===== src/rtl/instr_fetch.sv =====
// instr_fetch: instruction fetch sequencer for the byte-wide decoder.
// Walks a byte-addressed program counter over a req/ack memory port and presents
// one instruction byte per issue slot, qualified by force_nop. Opcode 8'h80 is
// fetched together with its trailing immediate byte.
// Optional feature macro: CHOC_FETCH_JUMP_WAIT_EN. When defined, an issued jump
// (instr[7:6] == 2'b11) parks fetch until execute resolves it. When undefined,
// fetch runs on past jumps and relies on the taken-resolve flush to redirect.
module instr_fetch #(
    parameter int unsigned          PC_WIDTH = 8,
    parameter logic [PC_WIDTH-1:0]  RESET_PC = '0
) (
    input  logic                clk,
    input  logic                rst,
    output logic                mem_req,
    output logic [PC_WIDTH-1:0] mem_addr,
    input  logic                mem_ack,
    input  logic [7:0]          mem_data,
    input  logic                stall,
    input  logic                resolve_valid,
    input  logic                resolve_taken,
    input  logic [PC_WIDTH-1:0] resolve_pc,
    output logic [7:0]          instr,
    output logic                force_nop,
    output logic [7:0]          imm,
    output logic                imm_valid,
    output logic [PC_WIDTH-1:0] issue_pc
);

    localparam logic [7:0] OpLoadNext = 8'h80;

`ifdef CHOC_FETCH_JUMP_WAIT_EN
    typedef enum logic [2:0] {StFetch, StFetchImm, StIssue, StDrain, StWaitResolve} state_e;
`else
    typedef enum logic [2:0] {StFetch, StFetchImm, StIssue, StDrain} state_e;
`endif

    state_e              state_q, state_d;
    logic [PC_WIDTH-1:0] fetch_pc_q, fetch_pc_d;
    logic                discard_q, discard_d;
    logic                mem_req_q, mem_req_d;
    logic [PC_WIDTH-1:0] mem_addr_q, mem_addr_d;
    logic [7:0]          instr_q, instr_d;
    logic                force_nop_q, force_nop_d;
    logic [7:0]          imm_q, imm_d;
    logic                imm_valid_q, imm_valid_d;
    logic [PC_WIDTH-1:0] issue_pc_q, issue_pc_d;

    logic ack;
    logic flush;

    // An ack only counts against a request that is actually on the bus.
    assign ack   = mem_ack & mem_req_q;
    assign flush = resolve_valid & resolve_taken;

`ifdef CHOC_FETCH_JUMP_WAIT_EN
    logic is_jump;
    assign is_jump = (instr_q[7:6] == 2'b11);
`endif

    // Next-state and datapath updates; a taken resolve outranks ack and issue.
    always_comb begin
        state_d     = state_q;
        fetch_pc_d  = fetch_pc_q;
        discard_d   = discard_q;
        instr_d     = instr_q;
        imm_d       = imm_q;
        imm_valid_d = imm_valid_q;
        issue_pc_d  = issue_pc_q;

        case (state_q)
            StFetch, StFetchImm: begin
                if (flush) begin
                    fetch_pc_d = resolve_pc;
                    // An unacked request cannot be withdrawn: wait it out in drain.
                    if (mem_req_q && !mem_ack) begin
                        discard_d = 1'b1;
                        state_d   = StDrain;
                    end else begin
                        state_d = StFetch;
                    end
                end else if (ack) begin
                    fetch_pc_d = fetch_pc_q + PC_WIDTH'(1);
                    if (state_q == StFetchImm) begin
                        imm_d       = mem_data;
                        imm_valid_d = 1'b1;
                        instr_d     = OpLoadNext;
                        state_d     = StIssue;
                    end else if (mem_data == OpLoadNext) begin
                        // Opcode address is latched now; the opcode itself is implied.
                        issue_pc_d = fetch_pc_q;
                        state_d    = StFetchImm;
                    end else begin
                        instr_d    = mem_data;
                        issue_pc_d = fetch_pc_q;
                        state_d    = StIssue;
                    end
                end
            end

            StIssue: begin
                if (flush) begin
                    fetch_pc_d  = resolve_pc;
                    imm_valid_d = 1'b0;
                    state_d     = StFetch;
                end else if (!stall) begin
                    imm_valid_d = 1'b0;
`ifdef CHOC_FETCH_JUMP_WAIT_EN
                    state_d     = is_jump ? StWaitResolve : StFetch;
`else
                    state_d     = StFetch;
`endif
                end
            end

`ifdef CHOC_FETCH_JUMP_WAIT_EN
            StWaitResolve: begin
                if (resolve_valid) begin
                    if (resolve_taken) begin
                        fetch_pc_d = resolve_pc;
                    end
                    state_d = StFetch;
                end
            end
`endif

            StDrain: begin
                if (flush) begin
                    fetch_pc_d = resolve_pc;
                end
                if (ack) begin
                    discard_d = 1'b0;
                    state_d   = StFetch;
                end
            end

            default: begin
                state_d = StFetch;
            end
        endcase
    end

    // Registered bus and qualifier outputs follow the state being entered.
    always_comb begin
        mem_req_d   = (state_d == StFetch) || (state_d == StFetchImm) || (state_d == StDrain);
        mem_addr_d  = (state_d == StDrain) ? mem_addr_q : fetch_pc_d;
        force_nop_d = (state_d != StIssue);
    end

    // State and output registers.
    always_ff @(posedge clk or posedge rst) begin
        if (rst) begin
            state_q     <= StFetch;
            fetch_pc_q  <= RESET_PC;
            discard_q   <= 1'b0;
            mem_req_q   <= 1'b0;
            mem_addr_q  <= RESET_PC;
            instr_q     <= 8'h00;
            force_nop_q <= 1'b1;
            imm_q       <= 8'h00;
            imm_valid_q <= 1'b0;
            issue_pc_q  <= RESET_PC;
        end else begin
            state_q     <= state_d;
            fetch_pc_q  <= fetch_pc_d;
            discard_q   <= discard_d;
            mem_req_q   <= mem_req_d;
            mem_addr_q  <= mem_addr_d;
            instr_q     <= instr_d;
            force_nop_q <= force_nop_d;
            imm_q       <= imm_d;
            imm_valid_q <= imm_valid_d;
            issue_pc_q  <= issue_pc_d;
        end
    end

    assign mem_req   = mem_req_q;
    assign mem_addr  = mem_addr_q;
    assign instr     = instr_q;
    assign force_nop = force_nop_q;
    assign imm       = imm_q;
    assign imm_valid = imm_valid_q;
    assign issue_pc  = issue_pc_q;

endmodule


===== config.mk =====
export PLATFORM = ihp-sg13g2
export DESIGN_NAME = instr_fetch
export DESIGN_NICKNAME = d
export VERILOG_FILES = /design/src/rtl/instr_fetch.sv
export SDC_FILE = /design/constraint.sdc
export NUM_CORES = 1
export LEC_CHECK = 0
export BUFFER_PORTS_ARGS = -buffer_cell sg13g2_buf_1
export CORE_MARGIN = 17
export CORE_UTILIZATION = 56
export CTS_CLUSTER_SIZE = 6
export DETAILED_ROUTE_END_ITERATION = 12
export PLACE_DENSITY = 0.95
export SKIP_CTS_REPAIR_TIMING = 1
export SLEW_MARGIN = 25
export SYNTH_ARGS = -nofsm -noshare
export SYNTH_HDL_FRONTEND = slang
export SYNTH_SLANG_ARGS = --single-unit

===== constraint.sdc =====
create_clock -name clk -period 2.4 [get_ports clk]
set_input_delay 0.48 -clock clk [delete_from_list [all_inputs] [get_ports clk]]
set_output_delay 0.48 -clock clk [all_outputs]
set_load 0.005 [all_outputs]

==> results of run 1 <==
worst max-delay path, delay by kind of cell:
family | cells | cell delay, ns
AND/OR/NAND/NOR | 3 | 0.47
buffers and inverters | 2 | 0.27
multiplexers | 1 | 0.21
power by group through the flow:
| stage | Sequential, mW | Clock (mW) | Combinational [mW] |
|---|---|---|---|
| after CTS | 1.60 | 0.304 | 0.612 |
| after global routing | 1.63 | 0.332 | 0.672 |
| after detailed placement | 1.61 | 0 | 0.608 |
| final | 1.60 | 0.298 | 0.594 |
| after global placement | 1.60 | 0 | 0.586 |
| after floorplan | 1.59 | 0 | 0.377 |
cell usage after synthesis:
library cell and number:
buf_4 5, a21o_1 1, and2_1 4, nand3b_1 1
a21oi_1 7, nor3_2 1, nand2_1 20, nor2b_2 1
buf_8 1, dfrbpq_1 45, nand2_2 1, inv_1 8
nor2b_1 3, xnor2_1 8, nand3_1 5, nor4_1 1
nand4_1 3, nor4_2 2, o21ai_1 7, nor2_1 14
a22oi_1 1, mux2_2 1, nand2b_1 4, nor3_1 3
buf_2 1, mux2_1 22, a21oi_2 2
cell type report:
type,instances,area (um2)
Fill cell,278,1891
Timing Repair Buffer,69,500.8
Multi-Input combinational cell,112,1274
Clock inverter,3,16.33
Inverter,8,43.55
Clock buffer,9,130.6
Sequential cell,45,2205
worst paths after layout:
path / from / end / slack [ns] / cells after the start
setup / recovery: resolve_taken / imm[2]$_DFFE_PP0P_ / 1.09 / 6
hold / removal: instr[6]$_DFFE_PP0P_ / instr[6]$_DFFE_PP0P_ / 0.28 / 2
setup reg to reg: state_q[1]$_DFF_PP0_ / mem_addr[5]$_DFFE_PP0N_ / 1.17 / 6
hold reg to reg: instr[6]$_DFFE_PP0P_ / instr[6]$_DFFE_PP0P_ / 0.28 / 2
max in group asynchronous: rst / mem_req$_DFF_PP0_ / 1.37 / 4
min in group asynchronous: rst / imm_valid$_DFFE_PP0P_ / 0.48 / 2
metal layers:
layer,share of wire [%],vias up,routed length (um)
Metal2,57,646,3472
Metal5,0,-,0
Metal1,-,762,-
Metal4,2.3,0,140
Metal3,41,26,2531
sequential cells by signal, summed over array words and instances, names as in the netlist:
name,cells
mem_req,1
instr,8
issue_pc,8
imm_valid,1
imm,8
state_q,2
force_nop,1
fetch_pc_q,8
mem_addr,8
per-stage QoR:
step | instances | setup slack [ns] | power [mW] | hold WS (ns) | util, %
floorplan | 172 | 0.9266 | 1.966 | 0.2677 | -
detailed placement | 234 | 0.8545 | 2.219 | 0.2741 | 66.38
finish | 246 | 1.089 | 2.487 | 0.2809 | 68.80
CTS | 246 | 1.104 | 2.514 | 0.2858 | 68.80
global route | 246 | 1.023 | 2.631 | 0.2996 | 68.80
global placement | 234 | 0.8748 | 2.185 | 0.2703 | 66.38
cells by family after synthesis:
| family | count (synthesis) | share of synthesized area [%] |
|---|---|---|
| AO/OA/AOI/OAI | 18 | 4.951 |
| XOR/XNOR | 8 | 3.202 |
| buffers and inverters | 15 | 4.102 |
| flip-flops | 45 | 60.78 |
| multiplexers | 23 | 11.56 |
| AND/OR/NAND/NOR | 63 | 15.41 |
==> results.py, run 1 <==
metrics = {
    "floorplan": {
        "row_count": 20,
        "die_height_um": 114.5,
        "initial_utilization_pct": 59.85,
        "pin_count": 57,
        "die_area_um2": 13110,
        "core_area_um2": 6060,
        "taps": 0,
        "die_w_um": 114.5,
    },
    "run_status": {
        "status": "finished clean",
    },
    "sta": {
        "rsz0062_at_grt": "no",
        "tns_ns": 0,
        "maxSlewViolCount": 0,
        "setup_violations": 0,
        "drv_fanout": 0,
        "slew_headroom_pct": 90.92,
        "worst_pin_slew_ns": 0.2276,
        "final.setup_skew_ns": 0.005140,
        "fmax_ghz": 0.7630,
        "post-route-min-period_ns": 1.311,
        "period_share_pct": 54.61,
        "finalHoldViolCount": 0,
    },
    "worst_setup_path": {
        "cp-end-kind": "register",
        "crit_top_cell": "buf_1",
        "critPathLaunchType": "input port",
        "slowest_delay_ns": 0.22,
        "path_cells": "buf_1 -> nand2_1 -> nor2b_2 -> and2_1 -> buf_1 -> mux2_1",
        "slowest_stage": "nor2b_2",
        "path_class": "in2reg",
        "critical_path.max_fanout": 8,
        "crit_required_ns": 2.51,
        "cp_data_arrival_time_ns": 1.42,
    },
    "detailed_routing": {
        "drcViolationCount": 0,
        "ant_nets": 0,
        "drt_wl_total_um": 6145,
        "wire_per_inst_um": 24.98,
        "initialDrtViolationCount": 74,
        "viasPerCell": 5.829,
        "via_count": 1434,
        "drt_first_pass_iters": 4,
    },
    "cells_and_area": {
        "syn_to_final_growth_pct": 14.96,
        "antenna_cells": 0,
        "fin_area_um2": 4169,
        "final_cell_mix": "buf_1 (69), dfrbpq_1 (45), mux2_1 (22)",
        "nNetsFinal": 267,
        "drive_above_1_share_pct": 6.911,
        "mostFrequentLayoutCell": "buf_1",
    },
    "placed_design": {
        "portBuffers": 56,
        "placed_area_um2": 4023,
        "dp_hpwl_um": 5032,
        "globalplace.congestion": 0.5052,
    },
    "clock_tree": {
        "clock_latency_ns": 0.23,
        "clock_sinks": 45,
        "cts_buffer_depth": 2,
        "htree_levels": 3,
        "clock-root-buffer": "buf_4",
        "tritoncts": "done",
        "clkTransAtPathRegs_ns": 0.04,
        "numCtsBuffers": 9,
    },
    "grt": {
        "use_metal2_pct": 18.45,
        "antenna_found_initial": 0,
        "grt_pass1_wl_um": 9698,
        "grt-busiest-layer": "Metal2",
        "grt_use_metal3_pct": 10.30,
        "grt_usage_pct": 6.945,
        "grt_max_degree": 9,
        "grt_overflow": 0,
        "grtUsagemetal4_pct": 0,
        "grt_pass1_vias": 1540,
    },
    "synthesis": {
        "yosys.area.top_type_share_pct": 60.78,
        "synthTopCellsByArea": "dfrbpq_1 (61%), mux2_1 (11%), nand2_1 (4.0%)",
        "syn_area_per_cell_um2": 21.09,
        "seq_area_frac_synth_pct": 60.78,
        "yosysUniqueCellTypes": 27,
        "synth.net_count": 194,
        "syn_inst": 172,
        "yosys.area.top_type": "dfrbpq_1",
        "ys_ff_latch": 45,
        "ys_warn_count": 1,
        "synth.cell_area_um2": 3627,
    },
    "power_and_ir_drop": {
        "p_leak_nw": 142.5,
        "ir_drop_v": 0.003974,
        "power.density_nw_per_um2": 596.5,
        "combPwrFrac_pct": 23.9,
        "pwr-share-seq_pct": 64.1,
        "clock_power_share_pct": 12.0,
        "power.internal_mw": 1.922,
        "power_switching_uw": 565.1,
        "switching_share_pct": 22.72,
    },
    "worst_hold_path": {
        "hold_path_class": "reg2reg",
    },
    "flow_run": {
        "drv_cap": 0,
    },
}
(Power assumes the default switching activity.)
==> run 2: changes to the inputs <==
Settings changed: ABC_AREA from default to 1, CORE_UTILIZATION 56 to 47, PLACE_DENSITY 0.95 to 0.85.
Clock period 2.4 ns to 1.2 ns, I/O delays scaled along.
==> run 2 against run 1 <==
Cell count up 22%; sequential share of layout area down 2.2 points; critical path depth up 3; non-clock buffer count up 7; clock power up 100%; die area up 15%; clock skew down 0.0024 ns; register-to-register slack worse by 1.1 ns; clock-buffer cell count unchanged; cell area up 4.5%; global-route usage down 0.66 points; largest cell class unchanged; largest power group unchanged.
==> results.py, run 2 <==
metrics = {
    "placed_design": {
        "dp_hpwl_um": 5561,
        "portBuffers": 56,
        "place_inst": 284,
        "globalplace.congestion": 0.4794,
        "pre_cts_ws_ns": -0.1435,
    },
    "floorplan": {
        "initial_utilization_pct": 50.25,
        "die_area_um2": 15030,
        "die_height_um": 122.6,
        "core_area_um2": 7345,
        "taps": 0,
        "row_count": 22,
        "pin_count": 57,
        "die_w_um": 122.6,
    },
    "worst_setup_path": {
        "cp-end-kind": "register",
        "path_class": "reg2reg",
        "cp_data_arrival_time_ns": 1.20,
        "crit_path_end": "instr[3]$_DFFE_PP0P_",
        "r2r_end": "instr[3]$_DFFE_PP0P_",
        "cp-startpoint": "state_q[0]$_DFF_PP0_",
        "path_cells": "inv_2 -> nor2_2 -> inv_2 -> nand3_1 -> nand2_2 -> buf_4 -> buf_4 -> nand2_1 -> o21ai_1",
        "slowest_stage": "dfrbpq_1",
        "r2r_start": "state_q[0]$_DFF_PP0_",
        "critical_path.max_fanout": 8,
        "crit_required_ns": 1.29,
        "crit_family": "simple AND/OR/NAND/NOR gates",
        "r2r_cells": 9,
        "path_depth": 9,
        "path_buf_inv": 4,
        "r2r_slack_ns": 0.08,
        "slowest_delay_ns": 0.20,
        "critPathLaunchType": "register",
    },
    "clock_tree": {
        "clock_sinks": 45,
        "numCtsBuffers": 9,
        "htree_levels": 3,
        "clkTransAtPathRegs_ns": 0.04,
        "tritoncts": "done",
        "clock_latency_ns": 0.23,
        "clock-root-buffer": "buf_4",
        "cts_buffer_depth": 2,
    },
    "synthesis": {
        "synthTopCellsByCount": "nand2_1 (72), dfrbpq_1 (45), o21ai_1 (18), inv_1 (15), nand3_1 (11)",
        "yosysUniqueCellTypes": 23,
        "synth.cell_area_um2": 3690,
        "ys.flop_type": "dfrbpq_1",
        "ys_warn_count": 1,
        "ys_ff_latch": 45,
        "seq_area_frac_synth_pct": 59.73,
        "yosys.area.top_type_share_pct": 59.73,
        "yosys.area.top_type": "dfrbpq_1",
        "synthTopCellsByArea": "dfrbpq_1 (60%), nand2_1 (14%), mux2_1 (4.4%)",
        "syn_inst": 216,
        "syn_area_per_cell_um2": 17.09,
        "yosys.cell_count.top_type": "nand2_1",
        "synth.net_count": 238,
    },
    "cells_and_area": {
        "antenna_cells": 0,
        "final_cell_mix": "buf_1 (73), nand2_1 (72), dfrbpq_1 (44)",
        "final_cells": 299,
        "fillers": 413,
        "nNetsFinal": 320,
        "drive_above_1_share_pct": 10.03,
        "multi_input_area_um2": 1312,
        "syn_to_final_growth_pct": 18.09,
        "ff_latch_area_um2": 2206,
        "mostFrequentLayoutCell": "buf_1",
    },
    "sta": {
        "final.setup_skew_ns": 0.002730,
        "period_share_pct": 93.20,
        "finalHoldViolCount": 0,
        "maxSlewViolCount": 0,
        "rsz0062_at_grt": "no",
        "worst_pin_slew_ns": 0.2208,
        "setup_violations": 0,
        "drv_fanout": 0,
        "post-route-min-period_ns": 1.118,
        "slew_headroom_pct": 91.19,
        "tns_ns": 0,
        "layout_setup_ws_ns": 0.08159,
        "hold_ws_ns": 0.2012,
        "fmax_ghz": 0.8941,
    },
    "power_and_ir_drop": {
        "power.density_nw_per_um2": 1113,
        "fin_total_pwr_mw": 4.851,
        "ir_drop_v": 0.02663,
        "p_leak_nw": 205.4,
    },
    "run_status": {
        "status": "finished clean",
    },
    "grt": {
        "grt_overflow": 0,
        "grt_usage_pct": 6.284,
        "antenna_found_initial": 0,
        "grt_max_degree": 9,
        "grt_pass1_vias": 1643,
        "grt_pass1_wl_um": 10520,
    },
    "detailed_routing": {
        "routed-wl-metal3_um": 2707,
        "drt_first_pass_iters": 4,
        "via_count": 1619,
        "wl_metal2_um": 3907,
        "viasPerCell": 5.415,
        "initialDrtViolationCount": 76,
        "drcViolationCount": 0,
        "ant_nets": 0,
        "metal4_length_um": 112,
        "drt_wl_total_um": 6727,
        "wire_per_inst_um": 22.50,
    },
    "worst_hold_path": {
        "hold_path_class": "in2reg",
        "min_from": "resolve_pc[3]",
    },
    "flow_run": {
        "drv_cap": 0,
    },
}
==> run 2: cell families (layout without fill, tap and decap cells) <==
logic type / Yosys count / after routing / share of synthesized area (%)
simple gates: 115 / 115 / 25.47
xor+xnor: 1 / 1 / 0.3933
buf+inv: 25 / 108 / 4.818
compound gates: 21 / 21 / 5.162
mux: 9 / 9 / 4.425
flops: 45 / 45 / 59.73
==> run 2: layout make-up <==
cell class | count | area share [%]
multi-input cells | 146 | 30.10
repair buffers | 76 | 13.16
flip-flops and latches | 45 | 50.62
clock buffers | 9 | 2.998
inverters | 20 | 2.748
clock inverters | 3 | 0.3747
==> run 2: metal layers <==
metal,vias to the layer above,global-route usage (%),part of all wire [%]
Metal5,-,0,0
Metal4,0,0,1.7
Metal3,22,8.807,40
Metal2,704,17.44,58
Metal1,893,-,-
==> run 2: worst min path at each step <==
stage / to / cells after the start
after floorplan: instr[6]$_DFFE_PP0P_ / 2
after global placement: issue_pc[4]$_DFFE_PP0P_ / 2
after detailed placement: instr[4]$_DFFE_PP0P_ / 2
after CTS: fetch_pc_q[5]$_DFF_PP0_ / 3
after global routing: fetch_pc_q[3]$_DFF_PP0_ / 3
final: fetch_pc_q[3]$_DFF_PP0_ / 3
==> run 2: where the power goes <==
group,switching (mW),internal (mW)
clock,0.321,0.283
combinational,0.626,0.516
sequential,0.219,2.89
total,1.17,3.68
==> run 2: metrics by stage <==
step / instance area [um2] / util (%)
4_1_cts: 4324 / 58.87
6_report: 4358 / 59.34
5_1_grt: 4358 / 59.34
3_5_place_dp: 4177 / 56.87
3_3_place_gp: 4162 / 56.67
2_1_floorplan: 3692 / -
==> run 2: worst reg2reg max path, stage delays in order (launching register included) <==
cell and delay (ns):
dfrbpq_1 0.20, inv_2 0.07, nor2_2 0.05, inv_2 0.07, nand3_1 0.16, nand2_2 0.10, buf_4 0.11, buf_4 0.10
nand2_1 0.05, o21ai_1 0.06
==> run 3: changes to the inputs <==
Settings changed: CORE_MARGIN 17 to default, CORE_UTILIZATION 47 to 57, PLACE_DENSITY 0.85 to 0.95.
Clock period 1.2 ns to 1.3 ns, I/O delays scaled along.
==> run 3 against run 2 <==
Hold slack better by 0.019 ns; first-iteration DRC count up 96%; register-to-register slack better by 0.06 ns; wire length up 4.2%; combinational power down 8%; core utilization up 12 points; clock power down 7.6%; non-clock buffer count down 2; clock skew up 0.0022 ns; critical endpoint is now mem_addr[2]$_DFFE_PP0N_.
==> results.py, run 3 (synthesis gave the netlist of run 2 again) <==
metrics = {
    "sta": {
        "tns_ns": 0,
        "slew_headroom_pct": 91.02,
        "drv_fanout": 0,
        "period_share_pct": 89.35,
        "finalHoldViolCount": 0,
        "rsz0062_at_grt": "no",
        "worst_pin_slew_ns": 0.2253,
        "fmax_ghz": 0.8609,
        "post-route-min-period_ns": 1.162,
        "setup_violations": 0,
        "final.setup_skew_ns": 0.004932,
        "maxSlewViolCount": 0,
    },
    "floorplan": {
        "pin_count": 57,
        "die_w_um": 115.5,
        "initial_utilization_pct": 60.90,
        "row_count": 20,
        "taps": 0,
        "die_area_um2": 13330,
        "core_area_um2": 6060,
        "die_height_um": 115.5,
    },
    "worst_setup_path": {
        "crit_required_ns": 1.42,
        "critPathLaunchType": "register",
        "crit_family": "simple AND/OR/NAND/NOR gates",
        "crit_top_cell": "nand2_1",
        "r2r_slack_ns": 0.14,
        "path_buf_inv": 3,
        "critical_path.max_fanout": 8,
        "cp-end-kind": "register",
        "slowest_delay_ns": 0.24,
        "path_cells": "inv_1 -> nand4_1 -> nand2_2 -> inv_2 -> buf_1 -> nand2_1 -> nand2_1",
        "slowest_stage": "dfrbpq_1",
        "path_class": "reg2reg",
        "cp_data_arrival_time_ns": 1.28,
    },
    "cells_and_area": {
        "nNetsFinal": 318,
        "antenna_cells": 0,
        "syn_to_final_growth_pct": 17.40,
        "drive_above_1_share_pct": 8.754,
        "fillers": 277,
        "final_cell_mix": "nand2_1 (72), buf_1 (72), dfrbpq_1 (45)",
        "fin_util_pct": 71.50,
    },
    "run_status": {
        "status": "finished clean",
    },
    "placed_design": {
        "portBuffers": 56,
        "dp_hpwl_um": 5687,
        "globalplace.congestion": 0.5063,
    },
    "power_and_ir_drop": {
        "fin_total_pwr_mw": 4.479,
        "power.density_nw_per_um2": 1034,
        "ir_drop_v": 0.01143,
        "p_leak_nw": 134.6,
    },
    "detailed_routing": {
        "via_count": 1717,
        "drcViolationCount": 0,
        "initialDrtViolationCount": 149,
        "wire_per_inst_um": 23.59,
        "drt_wl_total_um": 7007,
        "viasPerCell": 5.781,
        "drt_first_pass_iters": 4,
        "ant_nets": 0,
    },
    "grt": {
        "grt-busiest-layer": "Metal2",
        "grt_use_metal3_pct": 10.37,
        "grt_usage_pct": 7.502,
        "grt_max_degree": 9,
        "use_metal2_pct": 21.04,
        "antenna_found_initial": 0,
        "grt_pass1_wl_um": 11010,
        "grt_pass1_vias": 1678,
        "grtUsagemetal4_pct": 0,
        "grt_overflow": 0,
    },
    "clock_tree": {
        "cts_buffer_depth": 2,
        "htree_levels": 3,
        "clkTransAtPathRegs_ns": 0.05,
        "clock_latency_ns": 0.23,
        "tritoncts": "done",
        "clock-root-buffer": "buf_4",
        "numCtsBuffers": 9,
        "clock_sinks": 45,
    },
    "flow_run": {
        "drv_cap": 0,
    },
    "worst_hold_path": {
        "hold_path_class": "in2reg",
    },
}
==> run 3: cell type report <==
class | instances | area (um2) | share of cell area [%]
flip-flops and latches | 45 | 2205 | 50.88
clock inverters | 3 | 16.33 | 0.3769
repair buffers | 74 | 555.2 | 12.81
clock buffers | 9 | 130.6 | 3.015
inverters | 20 | 117.9 | 2.722
multi-input cells | 146 | 1308 | 30.19
==> run 3: worst paths after layout <==
check	startpoint	depth (start not counted)	endpoint
worst min register to register	issue_pc[4]$_DFFE_PP0P_	2	issue_pc[4]$_DFFE_PP0P_
max in group asynchronous	rst	4	instr[7]$_DFFE_PP0P_
worst max-delay path	state_q[1]$_DFF_PP0_	7	mem_addr[2]$_DFFE_PP0N_
worst max register to register	state_q[1]$_DFF_PP0_	7	mem_addr[2]$_DFFE_PP0N_
min in group asynchronous	rst	2	force_nop$_DFF_PP1_
worst min-delay path	resolve_pc[4]	3	fetch_pc_q[4]$_DFF_PP0_
==> run 3: per-layer routing <==
metal	vias up	routed length, um	part of all wire [%]
Metal5	-	0	0
Metal4	0	167	2.4
Metal3	52	2911	42
Metal2	776	3929	56
Metal1	889	-	-
==> run 3: tightest hold or removal path, stage by stage <==
cell     delay [ns]
buf_1          0.05
nand2_1        0.04
nand2_1        0.07
==> run 3: power by group <==
group / switching [mW] / total, mW / internal, mW
Clock: 0.297 / 0.558 / 0.261
Sequential: 0.214 / 2.87 / 2.66
Combinational: 0.591 / 1.05 / 0.455
Total: 1.10 / 4.48 / 3.38
==> run 3: metrics by stage <==
step	hold slack [ns]	cell area (um2)	std cells	setup WS, ns
finish	0.2201	4333	297	0.1384
global route	0.2190	4333	297	0.06235
CTS	0.2248	4333	297	0.1647
detailed placement	0.2806	4186	285	0.08512
global placement	0.2775	4186	285	0.1292
floorplan	0.2747	3690	216	0.04662
